===== config.mk =====
export PLATFORM = asap7
export DESIGN_NAME = msb_scan_filter
export DESIGN_NICKNAME = d
export VERILOG_FILES = /design/src/rtl/msb_scan_filter_pkg.sv /design/src/rtl/lowest_one_isolate.sv /design/src/rtl/msb_scan_filter.sv
export SDC_FILE = /design/constraint.sdc
export NUM_CORES = 1
export LEC_CHECK = 0
export BUFFER_PORTS_ARGS = -buffer_cell BUFx2_ASAP7_75t_R
export CORE_ASPECT_RATIO = 1.1
export CORE_UTILIZATION = 38
export CORNER = BC
export CTS_BUF_LIST = BUFx8_ASAP7_75t_R BUFx16f_ASAP7_75t_R
export DETAILED_ROUTE_END_ITERATION = 8
export GPL_TIMING_DRIVEN = 0
export PLACE_DENSITY = 0.67
export SYNTH_ARGS = -nofsm -noshare
export SYNTH_HDL_FRONTEND = slang
export SYNTH_HIERARCHICAL = 1
export SYNTH_MINIMUM_KEEP_SIZE = 0
export SYNTH_SLANG_ARGS = --single-unit
export TNS_END_PERCENT = 1

===== constraint.sdc =====
# times in ps, capacitances in fF
create_clock -name clk -period 645 [get_ports clk]
set_input_delay 129 -clock clk [delete_from_list [all_inputs] [get_ports clk]]
set_output_delay 129 -clock clk [all_outputs]
set_load 2 [all_outputs]

===== src/rtl/msb_scan_filter_pkg.sv =====
// Shared sizing for the sorting engine: batch size, index width and element width.
package msb_scan_filter_pkg;

  localparam int ELEMENT_NUM      = 16;
  localparam int LOG2_ELEMENT_NUM = 4;
  localparam int DATA_WIDTH       = 8;
  localparam int BIT_IDX_W        = (DATA_WIDTH > 1) ? $clog2(DATA_WIDTH) : 1;

endpackage


===== src/rtl/lowest_one_isolate.sv =====
// Keeps only the lowest set bit of a vector; zero in gives zero out.
module lowest_one_isolate #(
  parameter int WIDTH = 16
) (
  input  logic [WIDTH-1:0] v,
  output logic [WIDTH-1:0] out
);

  // Two's-complement trick: v & -v leaves the least significant one.
  always_comb begin
    out = v & (~v + WIDTH'(1));
  end

endmodule


===== src/rtl/msb_scan_filter.sv =====
// Loads a batch of unsigned elements and repeatedly finds the largest remaining
// one by scanning bit columns MSB to LSB over a shrinking candidate mask. Each
// winner is presented as a one-hot select plus its value, largest first.
module msb_scan_filter
  import msb_scan_filter_pkg::*;
(
  input  logic                   clk,
  input  logic                   rst_n,
  input  logic                   in_valid,
  output logic                   in_ready,
  input  logic [DATA_WIDTH-1:0]  in_data,
  output logic                   fo_valid,
  input  logic                   fo_ready,
  output logic [ELEMENT_NUM-1:0] one_hot_FO,
  output logic [DATA_WIDTH-1:0]  fo_data,
  output logic                   fo_last,
  output logic                   busy
);

  typedef enum logic [1:0] {
    ST_LOAD    = 2'd0,
    ST_SCAN    = 2'd1,
    ST_PRESENT = 2'd2
  } state_t;

  state_t state, state_nxt;

  logic [DATA_WIDTH-1:0]       elem [ELEMENT_NUM];
  logic [LOG2_ELEMENT_NUM-1:0] wr_ptr;
  logic [LOG2_ELEMENT_NUM-1:0] out_cnt;
  logic [ELEMENT_NUM-1:0]      alive;
  logic [ELEMENT_NUM-1:0]      cand;
  logic [BIT_IDX_W-1:0]        bit_idx;

  logic [ELEMENT_NUM-1:0]      col;
  logic [ELEMENT_NUM-1:0]      final_v;
  logic [ELEMENT_NUM-1:0]      pick;
  logic [ELEMENT_NUM-1:0]      alive_next;
  logic [DATA_WIDTH-1:0]       pick_data;
  logic                        load_accept;
  logic                        last_load;
  logic                        scan_done;
  logic                        out_hs;

  assign load_accept = in_valid & in_ready;
  assign last_load   = load_accept && (wr_ptr == LOG2_ELEMENT_NUM'(ELEMENT_NUM - 1));
  assign scan_done   = (state == ST_SCAN) && (bit_idx == '0);
  assign out_hs      = fo_valid & fo_ready;
  assign alive_next  = alive & ~one_hot_FO;

  // Current bit column of every candidate, and the surviving set after this column.
  always_comb begin
    col = '0;
    for (int i = 0; i < ELEMENT_NUM; i++) begin
      col[i] = cand[i] & elem[i][bit_idx];
    end
    final_v = (col != '0) ? col : cand;
  end

  // Equal maxima survive together; taking the lowest index keeps the select one-hot.
  lowest_one_isolate #(
    .WIDTH (ELEMENT_NUM)
  ) u_tie_break (
    .v   (final_v),
    .out (pick)
  );

  // AND-OR mux of the winning element's value (pick is one-hot).
  always_comb begin
    pick_data = '0;
    for (int i = 0; i < ELEMENT_NUM; i++) begin
      pick_data = pick_data | (elem[i] & {DATA_WIDTH{pick[i]}});
    end
  end

  // State register.
  always_ff @(posedge clk or negedge rst_n) begin
    if (!rst_n) state <= ST_LOAD;
    else        state <= state_nxt;
  end

  // Next-state logic.
  always_comb begin
    state_nxt = state;
    case (state)
      ST_LOAD:    if (last_load) state_nxt = ST_SCAN;
      ST_SCAN:    if (scan_done) state_nxt = ST_PRESENT;
      ST_PRESENT: if (fo_ready)  state_nxt = fo_last ? ST_LOAD : ST_SCAN;
      default:    state_nxt = ST_LOAD;
    endcase
  end

  // Handshake and status outputs decoded from state.
  always_comb begin
    in_ready = (state == ST_LOAD);
    fo_valid = (state == ST_PRESENT);
    busy     = (state == ST_SCAN) || (state == ST_PRESENT);
  end

  // Element storage; contents are only meaningful after a full load.
  always_ff @(posedge clk) begin
    if (load_accept) elem[wr_ptr] <= in_data;
  end

  // Load pointer, alive/candidate masks, bit counter and registered results.
  always_ff @(posedge clk or negedge rst_n) begin
    if (!rst_n) begin
      wr_ptr     <= '0;
      out_cnt    <= '0;
      alive      <= '0;
      cand       <= '0;
      bit_idx    <= BIT_IDX_W'(DATA_WIDTH - 1);
      one_hot_FO <= '0;
      fo_data    <= '0;
      fo_last    <= 1'b0;
    end else begin
      case (state)
        ST_LOAD: begin
          if (load_accept) wr_ptr <= wr_ptr + LOG2_ELEMENT_NUM'(1);
          if (last_load) begin
            wr_ptr  <= '0;
            alive   <= '1;
            cand    <= '1;
            bit_idx <= BIT_IDX_W'(DATA_WIDTH - 1);
            out_cnt <= '0;
          end
        end
        ST_SCAN: begin
          cand    <= final_v;
          bit_idx <= bit_idx - BIT_IDX_W'(1);
          if (scan_done) begin
            one_hot_FO <= pick;
            fo_data    <= pick_data;
            fo_last    <= (out_cnt == LOG2_ELEMENT_NUM'(ELEMENT_NUM - 1));
          end
        end
        ST_PRESENT: begin
          if (fo_ready) begin
            out_cnt    <= out_cnt + LOG2_ELEMENT_NUM'(1);
            one_hot_FO <= '0;
            fo_last    <= 1'b0;
            bit_idx    <= BIT_IDX_W'(DATA_WIDTH - 1);
            if (fo_last) begin
              alive <= '0;
              cand  <= '0;
            end else begin
              alive <= alive_next;
              cand  <= alive_next;
            end
          end
        end
        default: ;
      endcase
    end
  end

endmodule


===== asap7_excerpts/config.mk =====
# Excerpt of asap7/config.mk
# A value set with ?= is a default, which the design's own settings replace.
export DONT_USE_CELLS          = *x1p*_ASAP7* *xp*_ASAP7*
export DONT_USE_CELLS          += SDF* ICG*
export IO_PLACER_H             ?= M4
export IO_PLACER_V             ?= M5
export PLACE_DENSITY ?= 0.60
export MIN_ROUTING_LAYER       ?= M2
export MIN_CLK_ROUTING_LAYER   ?= M4
export MAX_ROUTING_LAYER       ?= M7

===== asap7_excerpts/tech.lef =====
# Excerpt of asap7/lef/asap7_tech_1x_201209.lef
LAYER M1
  TYPE ROUTING ;
  DIRECTION VERTICAL ;
  PITCH 0.036 ;
  WIDTH 0.018 ;
END M1
LAYER M2
  TYPE ROUTING ;
  DIRECTION HORIZONTAL ;
  WIDTH 0.018 ;
  PITCH 0.045 0.036 ;
END M2
LAYER M3
  TYPE ROUTING ;
  DIRECTION VERTICAL ;
  PITCH 0.036 ;
  WIDTH 0.018 ;
END M3
LAYER M4
  TYPE ROUTING ;
  DIRECTION HORIZONTAL ;
  PITCH 0.048 ;
  WIDTH 0.024 ;
END M4
LAYER M5
  TYPE ROUTING ;
  DIRECTION VERTICAL ;
  PITCH 0.048 ;
  WIDTH 0.024 ;
END M5
LAYER M6
  TYPE ROUTING ;
  DIRECTION HORIZONTAL ;
  PITCH 0.064 ;
  WIDTH 0.032 ;
END M6
LAYER M7
  TYPE ROUTING ;
  DIRECTION VERTICAL ;
  PITCH 0.064 ;
  WIDTH 0.032 ;
  TYPE ROUTING ;
  DIRECTION VERTICAL ;
END M7
# Excerpt of asap7/lef/asap7sc7p5t_28_R_1x_220121a.lef
SITE asap7sc7p5t
  CLASS CORE ;
  SIZE 0.054 BY 0.270 ;
END asap7sc7p5t

===== asap7_excerpts/setRC.tcl =====
# Excerpt of asap7/setRC.tcl
# kohm/um and fF/um, for estimates until the routed wires are extracted.
set_layer_rc -layer M2 -resistance 4.62311E-02 -capacitance 1.84542E-01
set_layer_rc -layer M3 -resistance 3.63251E-02 -capacitance 1.53955E-01
set_layer_rc -layer M4 -resistance 2.03083E-02 -capacitance 1.89434E-01
set_layer_rc -layer M5 -resistance 1.93005E-02 -capacitance 1.71593E-01
set_layer_rc -layer M6 -resistance 1.18619E-02 -capacitance 1.76146E-01
set_layer_rc -layer M7 -resistance 1.25311E-02 -capacitance 1.47030E-01
set_wire_rc -signal -resistance 3.23151E-02 -capacitance 1.73323E-01
set_wire_rc -clock -resistance 5.13971E-02 -capacitance 1.44549E-01

===== asap7_excerpts/cells.lib =====
/* Excerpt of the cell library that the flow read, with its values unchanged. Cells: for some kinds
   of gate, the type with the most total area after synthesis. It also covers part of the worst
   setup path after layout. Delay tables are given for some arcs of that path, cut to the rows and
   columns near its slews and loads. Of an arc's conditions, only those that set its delay on the
   path are kept. All files have the units and conditions of the first. Everything else is left out.
   */
/* asap7/lib/NLDM/asap7sc7p5t_AO_RVT_FF_nldm_211120.lib.gz */
library (asap7sc7p5t_AO_RVT_FF_nldm_211120) {
  delay_model : table_lookup;
  capacitive_load_unit (1,ff);
  leakage_power_unit : "1pW";
  time_unit : "1ps";
  voltage_unit : "1V";
  nom_temperature : 0;
  nom_voltage : 0.77;
  operating_conditions (PVT_0P77V_0C) {
    process : 1;
    temperature : 0;
    voltage : 0.77;
  }
  cell (AO21x1_ASAP7_75t_R) {
    area : 0.08748;
    leakage_power () {
      value : 82.0151;
    }
    pin (Y) {
      direction : output;
      function : "(A1 * A2) + (B)";
      max_capacitance : 46.08;
    }
    pin (A1) {
      direction : input;
      capacitance : 0.620008;
    }
    pin (A2) {
      direction : input;
      capacitance : 0.634173;
    }
    pin (B) {
      direction : input;
      capacitance : 0.634463;
    }
  }
}
/* asap7/lib/NLDM/asap7sc7p5t_INVBUF_RVT_FF_nldm_220122.lib.gz */
library (asap7sc7p5t_INVBUF_RVT_FF_nldm_211120) {
  lu_table_template (delay_template_7x7_x1) {
    variable_1 : input_net_transition;
    variable_2 : total_output_net_capacitance;
  }
  cell (BUFx2_ASAP7_75t_R) {
    area : 0.0729;
    pin (Y) {
      direction : output;
      function : "A";
      max_capacitance : 92.16;
      timing () {
        related_pin : "A";
        timing_sense : positive_unate;
        timing_type : combinational;
        cell_fall (delay_template_7x7_x1) {
          index_1 ("40, 80, 160");
          index_2 ("5.76, 11.52");
          values ( \
            "29.1814, 36.1697", \
            "36.0939, 43.2757", \
            "45.8997, 53.2235" \
          );
        }
      }
    }
    pin (A) {
      direction : input;
      capacitance : 0.577042;
    }
  }
  cell (INVx1_ASAP7_75t_R) {
    area : 0.04374;
    leakage_power () {
      value : 32.6162;
    }
    pin (Y) {
      direction : output;
      function : "!A";
      max_capacitance : 46.08;
      timing () {
        related_pin : "A";
        timing_sense : negative_unate;
        timing_type : combinational;
        cell_fall (delay_template_7x7_x1) {
          index_1 ("5, 10, 20, 40");
          index_2 ("2.88, 5.76, 11.52, 23.04");
          values ( \
            "9.72935, 16.3992, 29.7051, 56.2699", \
            "11.3697, 17.9746, 31.2557, 57.8164", \
            "14.3589, 21.2492, 34.4354, 61.0358", \
            "18.6943, 27.2499, 40.9069, 67.4718" \
          );
        }
      }
    }
    pin (A) {
      direction : input;
      capacitance : 0.683716;
    }
  }
}
/* asap7/lib/NLDM/asap7sc7p5t_OA_RVT_FF_nldm_211120.lib.gz */
library (asap7sc7p5t_OA_RVT_FF_nldm_211120) {
  lu_table_template (delay_template_7x7_x1) {
    variable_1 : input_net_transition;
    variable_2 : total_output_net_capacitance;
  }
  cell (OA211x2_ASAP7_75t_R) {
    area : 0.11664;
    pin (Y) {
      direction : output;
      function : "(A1 * B * C) + (A2 * B * C)";
      max_capacitance : 92.16;
      timing () {
        related_pin : "B";
        timing_sense : positive_unate;
        timing_type : combinational;
        when : "(A1 * A2 * C)";
        cell_fall (delay_template_7x7_x1) {
          index_1 ("10, 20, 40, 80");
          index_2 ("1.44, 2.88, 5.76");
          values ( \
            "27.1545, 30.0301, 34.6137", \
            "30.2822, 33.1619, 37.7473", \
            "37.2423, 40.0897, 44.6696", \
            "48.6831, 51.7503, 56.5542" \
          );
        }
      }
    }
    pin (A1) {
      direction : input;
      capacitance : 0.541166;
    }
    pin (A2) {
      direction : input;
      capacitance : 0.570419;
    }
    pin (B) {
      direction : input;
      capacitance : 0.437017;
    }
    pin (C) {
      direction : input;
      capacitance : 0.447261;
    }
  }
  cell (OA21x2_ASAP7_75t_R) {
    area : 0.10206;
    leakage_power () {
      value : 118.393;
    }
    pin (Y) {
      direction : output;
      function : "(A1 * B) + (A2 * B)";
      max_capacitance : 92.16;
    }
    pin (A1) {
      direction : input;
      capacitance : 0.618357;
    }
    pin (A2) {
      direction : input;
      capacitance : 0.64849;
    }
    pin (B) {
      direction : input;
      capacitance : 0.636321;
    }
  }
}
/* asap7/lib/NLDM/asap7sc7p5t_SIMPLE_RVT_FF_nldm_211120.lib.gz */
library (asap7sc7p5t_SIMPLE_RVT_FF_nldm_250407) {
  lu_table_template (delay_template_7x7) {
    variable_1 : input_net_transition;
    variable_2 : total_output_net_capacitance;
  }
  cell (AND4x1_ASAP7_75t_R) {
    area : 0.10206;
    pin (Y) {
      direction : output;
      function : "(A * B * C * D)";
      max_capacitance : 46.08;
      timing () {
        related_pin : "B";
        timing_sense : positive_unate;
        timing_type : combinational;
        cell_rise (delay_template_7x7) {
          index_1 ("10, 20, 40");
          index_2 ("2.88, 5.76, 11.52");
          values ( \
            "28.9659, 37.358, 52.9047", \
            "30.9288, 39.3194, 54.8652", \
            "34.2178, 42.7747, 58.3775" \
          );
        }
      }
    }
    pin (A) {
      direction : input;
      capacitance : 0.65759;
    }
    pin (B) {
      direction : input;
      capacitance : 0.613859;
    }
    pin (C) {
      direction : input;
      capacitance : 0.612111;
    }
    pin (D) {
      direction : input;
      capacitance : 0.630056;
    }
  }
  cell (NAND2x1_ASAP7_75t_R) {
    area : 0.08748;
    cell_leakage_power : 73.0228;
    leakage_power () {
      value : 73.0228;
    }
    pin (Y) {
      direction : output;
      function : "(!A) + (!B)";
      max_capacitance : 46.08;
    }
    pin (A) {
      direction : input;
      capacitance : 1.07898;
    }
    pin (B) {
      direction : input;
      capacitance : 1.08055;
    }
  }
  cell (NAND3x2_ASAP7_75t_R) {
    area : 0.2916;
    pin (Y) {
      direction : output;
      function : "(!A) + (!B) + (!C)";
      max_capacitance : 92.16;
      timing () {
        related_pin : "B";
        timing_sense : negative_unate;
        timing_type : combinational;
        cell_fall (delay_template_7x7) {
          index_1 ("10, 20, 40");
          index_2 ("5.76, 11.52");
          values ( \
            "12.2287, 17.9945", \
            "14.0935, 20.1133", \
            "16.7578, 23.6721" \
          );
        }
      }
    }
    pin (A) {
      direction : input;
      capacitance : 2.8911;
    }
    pin (B) {
      direction : input;
      capacitance : 2.82094;
    }
    pin (C) {
      direction : input;
      capacitance : 2.6173;
    }
  }
  cell (NOR2x1_ASAP7_75t_R) {
    area : 0.08748;
    pin (Y) {
      direction : output;
      function : "(!A * !B)";
      max_capacitance : 46.08;
      timing () {
        related_pin : "B";
        timing_sense : negative_unate;
        timing_type : combinational;
        cell_rise (delay_template_7x7) {
          index_1 ("10, 20");
          index_2 ("0.72, 1.44, 2.88");
          values ( \
            "7.35075, 9.4301, 13.2457", \
            "9.11875, 11.9025, 16.3684" \
          );
        }
      }
    }
    pin (A) {
      direction : input;
      capacitance : 1.08944;
    }
    pin (B) {
      direction : input;
      capacitance : 1.10419;
    }
  }
  cell (OR4x2_ASAP7_75t_R) {
    area : 0.11664;
    pin (Y) {
      direction : output;
      function : "(A) + (B) + (C) + (D)";
      max_capacitance : 92.16;
      timing () {
        related_pin : "D";
        timing_sense : positive_unate;
        timing_type : combinational;
        cell_rise (delay_template_7x7) {
          index_1 ("10, 20, 40");
          index_2 ("2.88, 5.76, 11.52");
          values ( \
            "16.7087, 20.8287, 28.6217", \
            "19.5627, 23.6599, 31.4536", \
            "23.5673, 27.6886, 35.5403" \
          );
        }
      }
    }
    pin (A) {
      direction : input;
      capacitance : 0.656953;
    }
    pin (B) {
      direction : input;
      capacitance : 0.61397;
    }
    pin (C) {
      direction : input;
      capacitance : 0.611683;
    }
    pin (D) {
      direction : input;
      capacitance : 0.629715;
    }
  }
}
/* asap7/lib/NLDM/asap7sc7p5t_SEQ_RVT_FF_nldm_220123.lib */
library (asap7sc7p5t_SEQ_RVT_FF_nldm_220123) {
  cell (DFFHQNx1_ASAP7_75t_R) {
    area : 0.2916;
    leakage_power () {
      value : 150.698;
    }
    pin (QN) {
      direction : output;
      function : "IQN";
      max_capacitance : 46.08;
    }
    pin (CLK) {
      direction : input;
      capacitance : 0.52201;
    }
    pin (D) {
      direction : input;
      capacitance : 0.62135;
    }
    ff (IQN,IQNN) {
      clocked_on : "CLK";
      next_state : "!D";
    }
  }
}

# Cells and area after synthesis, for the excerpt's cell types
# synth_cells_by_type
cell_type	n	total_area_um2
DFFHQNx1	128	37.325
AO21x1	202	17.671
INVx1	194	8.486
OA21x2	82	8.369
NAND2x1	94	8.223
NOR2x1	78	6.823
OA211x2	42	4.899
BUFx2	57	4.155
AND4x1	11	1.123
NAND3x2	1	0.292
OR4x2	2	0.233
types not in the excerpt (29)	384	62.402
all cells	1275	160.001

# Slew, load and delay along the final worst setup path
# With extracted wires. A load is pins plus wire; the timer also models wire resistance, so a delay can differ from the table's value at that load.
# layout_path_start
kind	register to register
launch_clock_arrival_ps	60.7
# layout_arcs
cell_type	pins	edge_in_out	wire_delay_in_ps	input_transition_ps	load_cap_fF	cell_delay_ps
DFFASRHQNx1	CLK to QN	rise to rise	0.0	11.8	1.65	43.2
INVx1	A to Y	rise to fall	0.2	19.8	8.81	27.1
BUFx2	A to Y	fall to fall	2.0	49.4	8.90	33.6
OA211x2	B to Y	fall to fall	1.3	28.4	1.39	33.1
NOR2x1	B to Y	fall to rise	0.2	11.0	1.54	9.9
AO21x1	A2 to Y	rise to rise	0.3	13.4	4.57	24.8
AND4x1	B to Y	rise to rise	1.1	31.8	3.59	34.7
NAND3x2	B to Y	rise to fall	0.6	28.2	6.32	15.6
BUFx6f	A to Y	fall to fall	0.5	22.3	14.01	21.4
OAI21x1	A2 to Y	fall to rise	0.5	17.0	2.86	16.0
OR4x2	D to Y	rise to rise	0.2	26.2	7.90	26.8
NOR2x2	A to Y	rise to fall	2.0	28.8	4.14	16.5
AND3x1	C to Y	fall to fall	0.4	19.3	9.22	34.4
AO22x1	A2 to Y	fall to fall	2.9	52.2	0.94	26.8
OR4x1	C to Y	fall to fall	0.1	9.9	1.71	29.5
OR4x1	A to Y	fall to fall	0.4	15.4	2.52	30.2
OA21x2	A2 to Y	fall to fall	0.8	20.0	0.76	20.1
# layout_capture
arrival_time_ps	517.9
required_time_ps	701.1
slack_ps	183.2

==> impl_metrics.ini <==
[outcome]
outcome = complete, no violations

[finish]
nets = 1414
final_cell_mix = AO21x1 (202), INVx1 (194), DFFHQNx1 (128)
diodes = 0
layout_commonest_cell = AO21x1
synthToLayoutAreaGrowth_pct = 11.6
final_util_pct = 43.0
drive_above_1_share_pct = 24.7

[sta]
fin_crit_ps = 462
clock.fmax_ghz = 2.17
worst_pin_slew_ps = 235
slew_violations = 0
grt_setup_unrepaired = no
slew_headroom_pct = 26.6
fin_crit_sh_pct = 71.6
finalHoldViolCount = 0
finClkSkew_ps = 8.55
timing.setup.tns_ps = 0
setup_viol_count_final = 0

[drt]
vias_per_cell = 7.95
drc = 0
vias = 12500
wl_per_cell_microns = 2.88
firstDrtPassIters = 4
drtIter0Drc = 337
ant_nets = 0
finalWirelength_microns = 4520

[logic_synthesis]
synthArstFlopShare_pct = 35.4
ys_ff_latch = 198
synth_flop_cell = DFFHQNx1
ys_seq_area_share_pct = 39.9
synth_area_sq_um = 160
synth.distinct_cells = 40
netlist_instances = 1275
avgSynthCellArea_sq_um = 0.125
yosysWarningCount = 33

[clocking]
clock_latency_ps = 65
clkTransAtPathRegs_ps = 12
holdBufCountCts = 0
cts_max_level = 4
clock-sinks = 198
post_cts_resized = 0
numCtsBuffers = 17
clk_path_buf_depth = 2
clockRootBuffer = BUFx8
cts_tree = built
cts_setup_buffers = 0

[placed_design]
port_buffers = 39
place_congestion = 0.655
hpwl_microns = 3420

[setup_path]
critPathRequiredTime_ps = 701
crit_fanout = 10
worst_ep_arrival_time_ps = 518
r2r_cells = 16
crit_path_start_kind = flop
crit_start = bit_idx[1]
critPathKind = flop to flop
r2r-start = bit_idx[1]
crit_top_cell = OR4x1
cp_slowest_cell = DFFASRHQNx1
cpPeakStageDelay_ps = 43
cp-end-kind = flop
crit_chain = INVx1 -> BUFx2 -> OA211x2 -> NOR2x1 -> AO21x1 -> AND4x1 -> NAND3x2 -> BUFx6f -> OAI21x1 -> OR4x2 -> NOR2x2 -> AND3x1 -> AO22x1 -> OR4x1 -> OR4x1 -> OA21x2

[global_routing]
overflow = 0
track_usage_pct = 10.7
grt_max_degree = 71
grt_pass1_wl_microns = 6490
grt_pass1_vias = 10800

[floorplanning]
start_util_pct = 38.5
dieHeight_microns = 23.5
ioPinCount = 40
coreArea_sq_um = 416
die-area_sq_um = 507
die_w_microns = 21.6
rows = 79

[power]
internal-power_mw = 1.84
seq_power_share_pct = 33.0
pwr-share-comb_pct = 50.6
peakVddDrop_v = 0.00432
p_leak_nw = 101
switchingPower_mw = 1.22
power_frac_clock_pct = 16.3
p_per_area_mw_per_mm2 = 17200
swShare_pct = 39.9

[flow_run]
drv_cap = 0

[min_path]
hold_class = flop to flop
whs_path_depth = 1
hold_start = out_cnt[1]
-- flip-flops by register name (all words and copies together) (netlist names) --
| signal | count |
|---|---|
| elem | 128 |
| alive | 16 |
| cand | 16 |
| one_hot_FO | 16 |
| fo_data | 8 |
| out_cnt | 4 |
| wr_ptr | 4 |
| bit_idx | 3 |
| state | 2 |
| fo_last | 1 |
-- power by group through the flow --
stage          sequential [mW]  combinational, mW  clock (mW)
2_1_floorplan            0.982               1.30           0
3_3_place_gp              1.02               1.52           0
4_1_cts                   1.01               1.54       0.501
6_report                  1.01               1.55       0.500
3_5_place_dp              1.02               1.53           0
5_1_grt                   1.02               1.60       0.517
-- layout make-up --
cell class	instances	area (sq um)
Buffer	78	6.55
Clock buffer	19	5.80
Clock inverter	13	2.32
Fill cell	2061	237
Inverter	195	8.54
Multi-Input combinational cell	803	81.0
Sequential cell	198	63.9
Tap cell	158	4.61
Tie cell	70	3.06
Timing Repair Buffer	39	2.84
-- synth_stat cells, types with 2 or more instances --
cell type / count / share of area [%]
NAND2x1: 94 / 5.1
INVx1: 194 / 5.3
XNOR2x2: 3 / 0.30
OA211x2: 42 / 3.1
AO21x1: 202 / 11
BUFx2: 57 / 2.6
OA21x2: 82 / 5.2
AND2x2: 59 / 3.2
AOI22x1: 3 / 0.27
AOI21x1: 8 / 0.58
OR4x1: 18 / 1.1
OR4x2: 2 / 0.15
AOI211x1: 10 / 1.1
AO221x1: 18 / 1.6
OR3x1: 17 / 0.93
DFFHQNx1: 128 / 23
BUFx3: 13 / 0.71
OR2x2: 3 / 0.16
AOI221x1: 6 / 0.77
AND3x1: 53 / 2.9
NOR2x1: 78 / 4.3
AND4x1: 11 / 0.70
AND5x2: 3 / 0.55
DFFASRHQNx1: 70 / 17
OAI21x1: 21 / 1.5
AO22x1: 61 / 5.0
BUFx6f: 6 / 0.55
-- worst paths after layout --
check / endpoint / slack [ps]
hold reg to reg: out_cnt[1] / 43
max in group asynchronous: bit_idx[1] / 442
min in group asynchronous: alive[15] / 115
setup / recovery: fo_data[4] / 183
setup reg to reg: fo_data[4] / 183
hold / removal: out_cnt[1] / 43
-- per-layer routing --
metal | GRT usage, % | wire length, microns
M2 | 24.7 | 1630
M5 | 2.75 | 142
M4 | 2.77 | 503
M6 | 0 | 5
M7 | 0 | 0
M3 | 21.8 | 2240
-- through the flow --
step | cells | cell area [sq um] | setup slack [ps] | hold slack (ps) | total power, mW
3_5_place_dp | 1541 | 170 | 196 | 43.2 | 2.55
5_1_grt | 1573 | 179 | 180 | 44.6 | 3.14
4_1_cts | 1573 | 179 | 193 | 43.4 | 3.05
3_3_place_gp | 1541 | 170 | 198 | 42.8 | 2.54
6_report | 1573 | 179 | 183 | 43.0 | 3.06
2_1_floorplan | 1344 | 163 | 257 | 40.9 | 2.28
-- cells by family after synthesis --
| group | synth area share, % |
|---|---|
| compound gates | 30.4 |
| xor+xnor | 0.301 |
| buf+inv | 9.43 |
| flops | 39.9 |
| other cells | 0.0273 |
| simple gates | 19.9 |
-- critical path, delay by kind of cell (launching register included) --
family / cells / cell delay [ps]
simple gates: 8 / 198
buf+inv: 3 / 82
compound gates: 5 / 121
flops: 1 / 43
(Power assumes the default switching activity.)
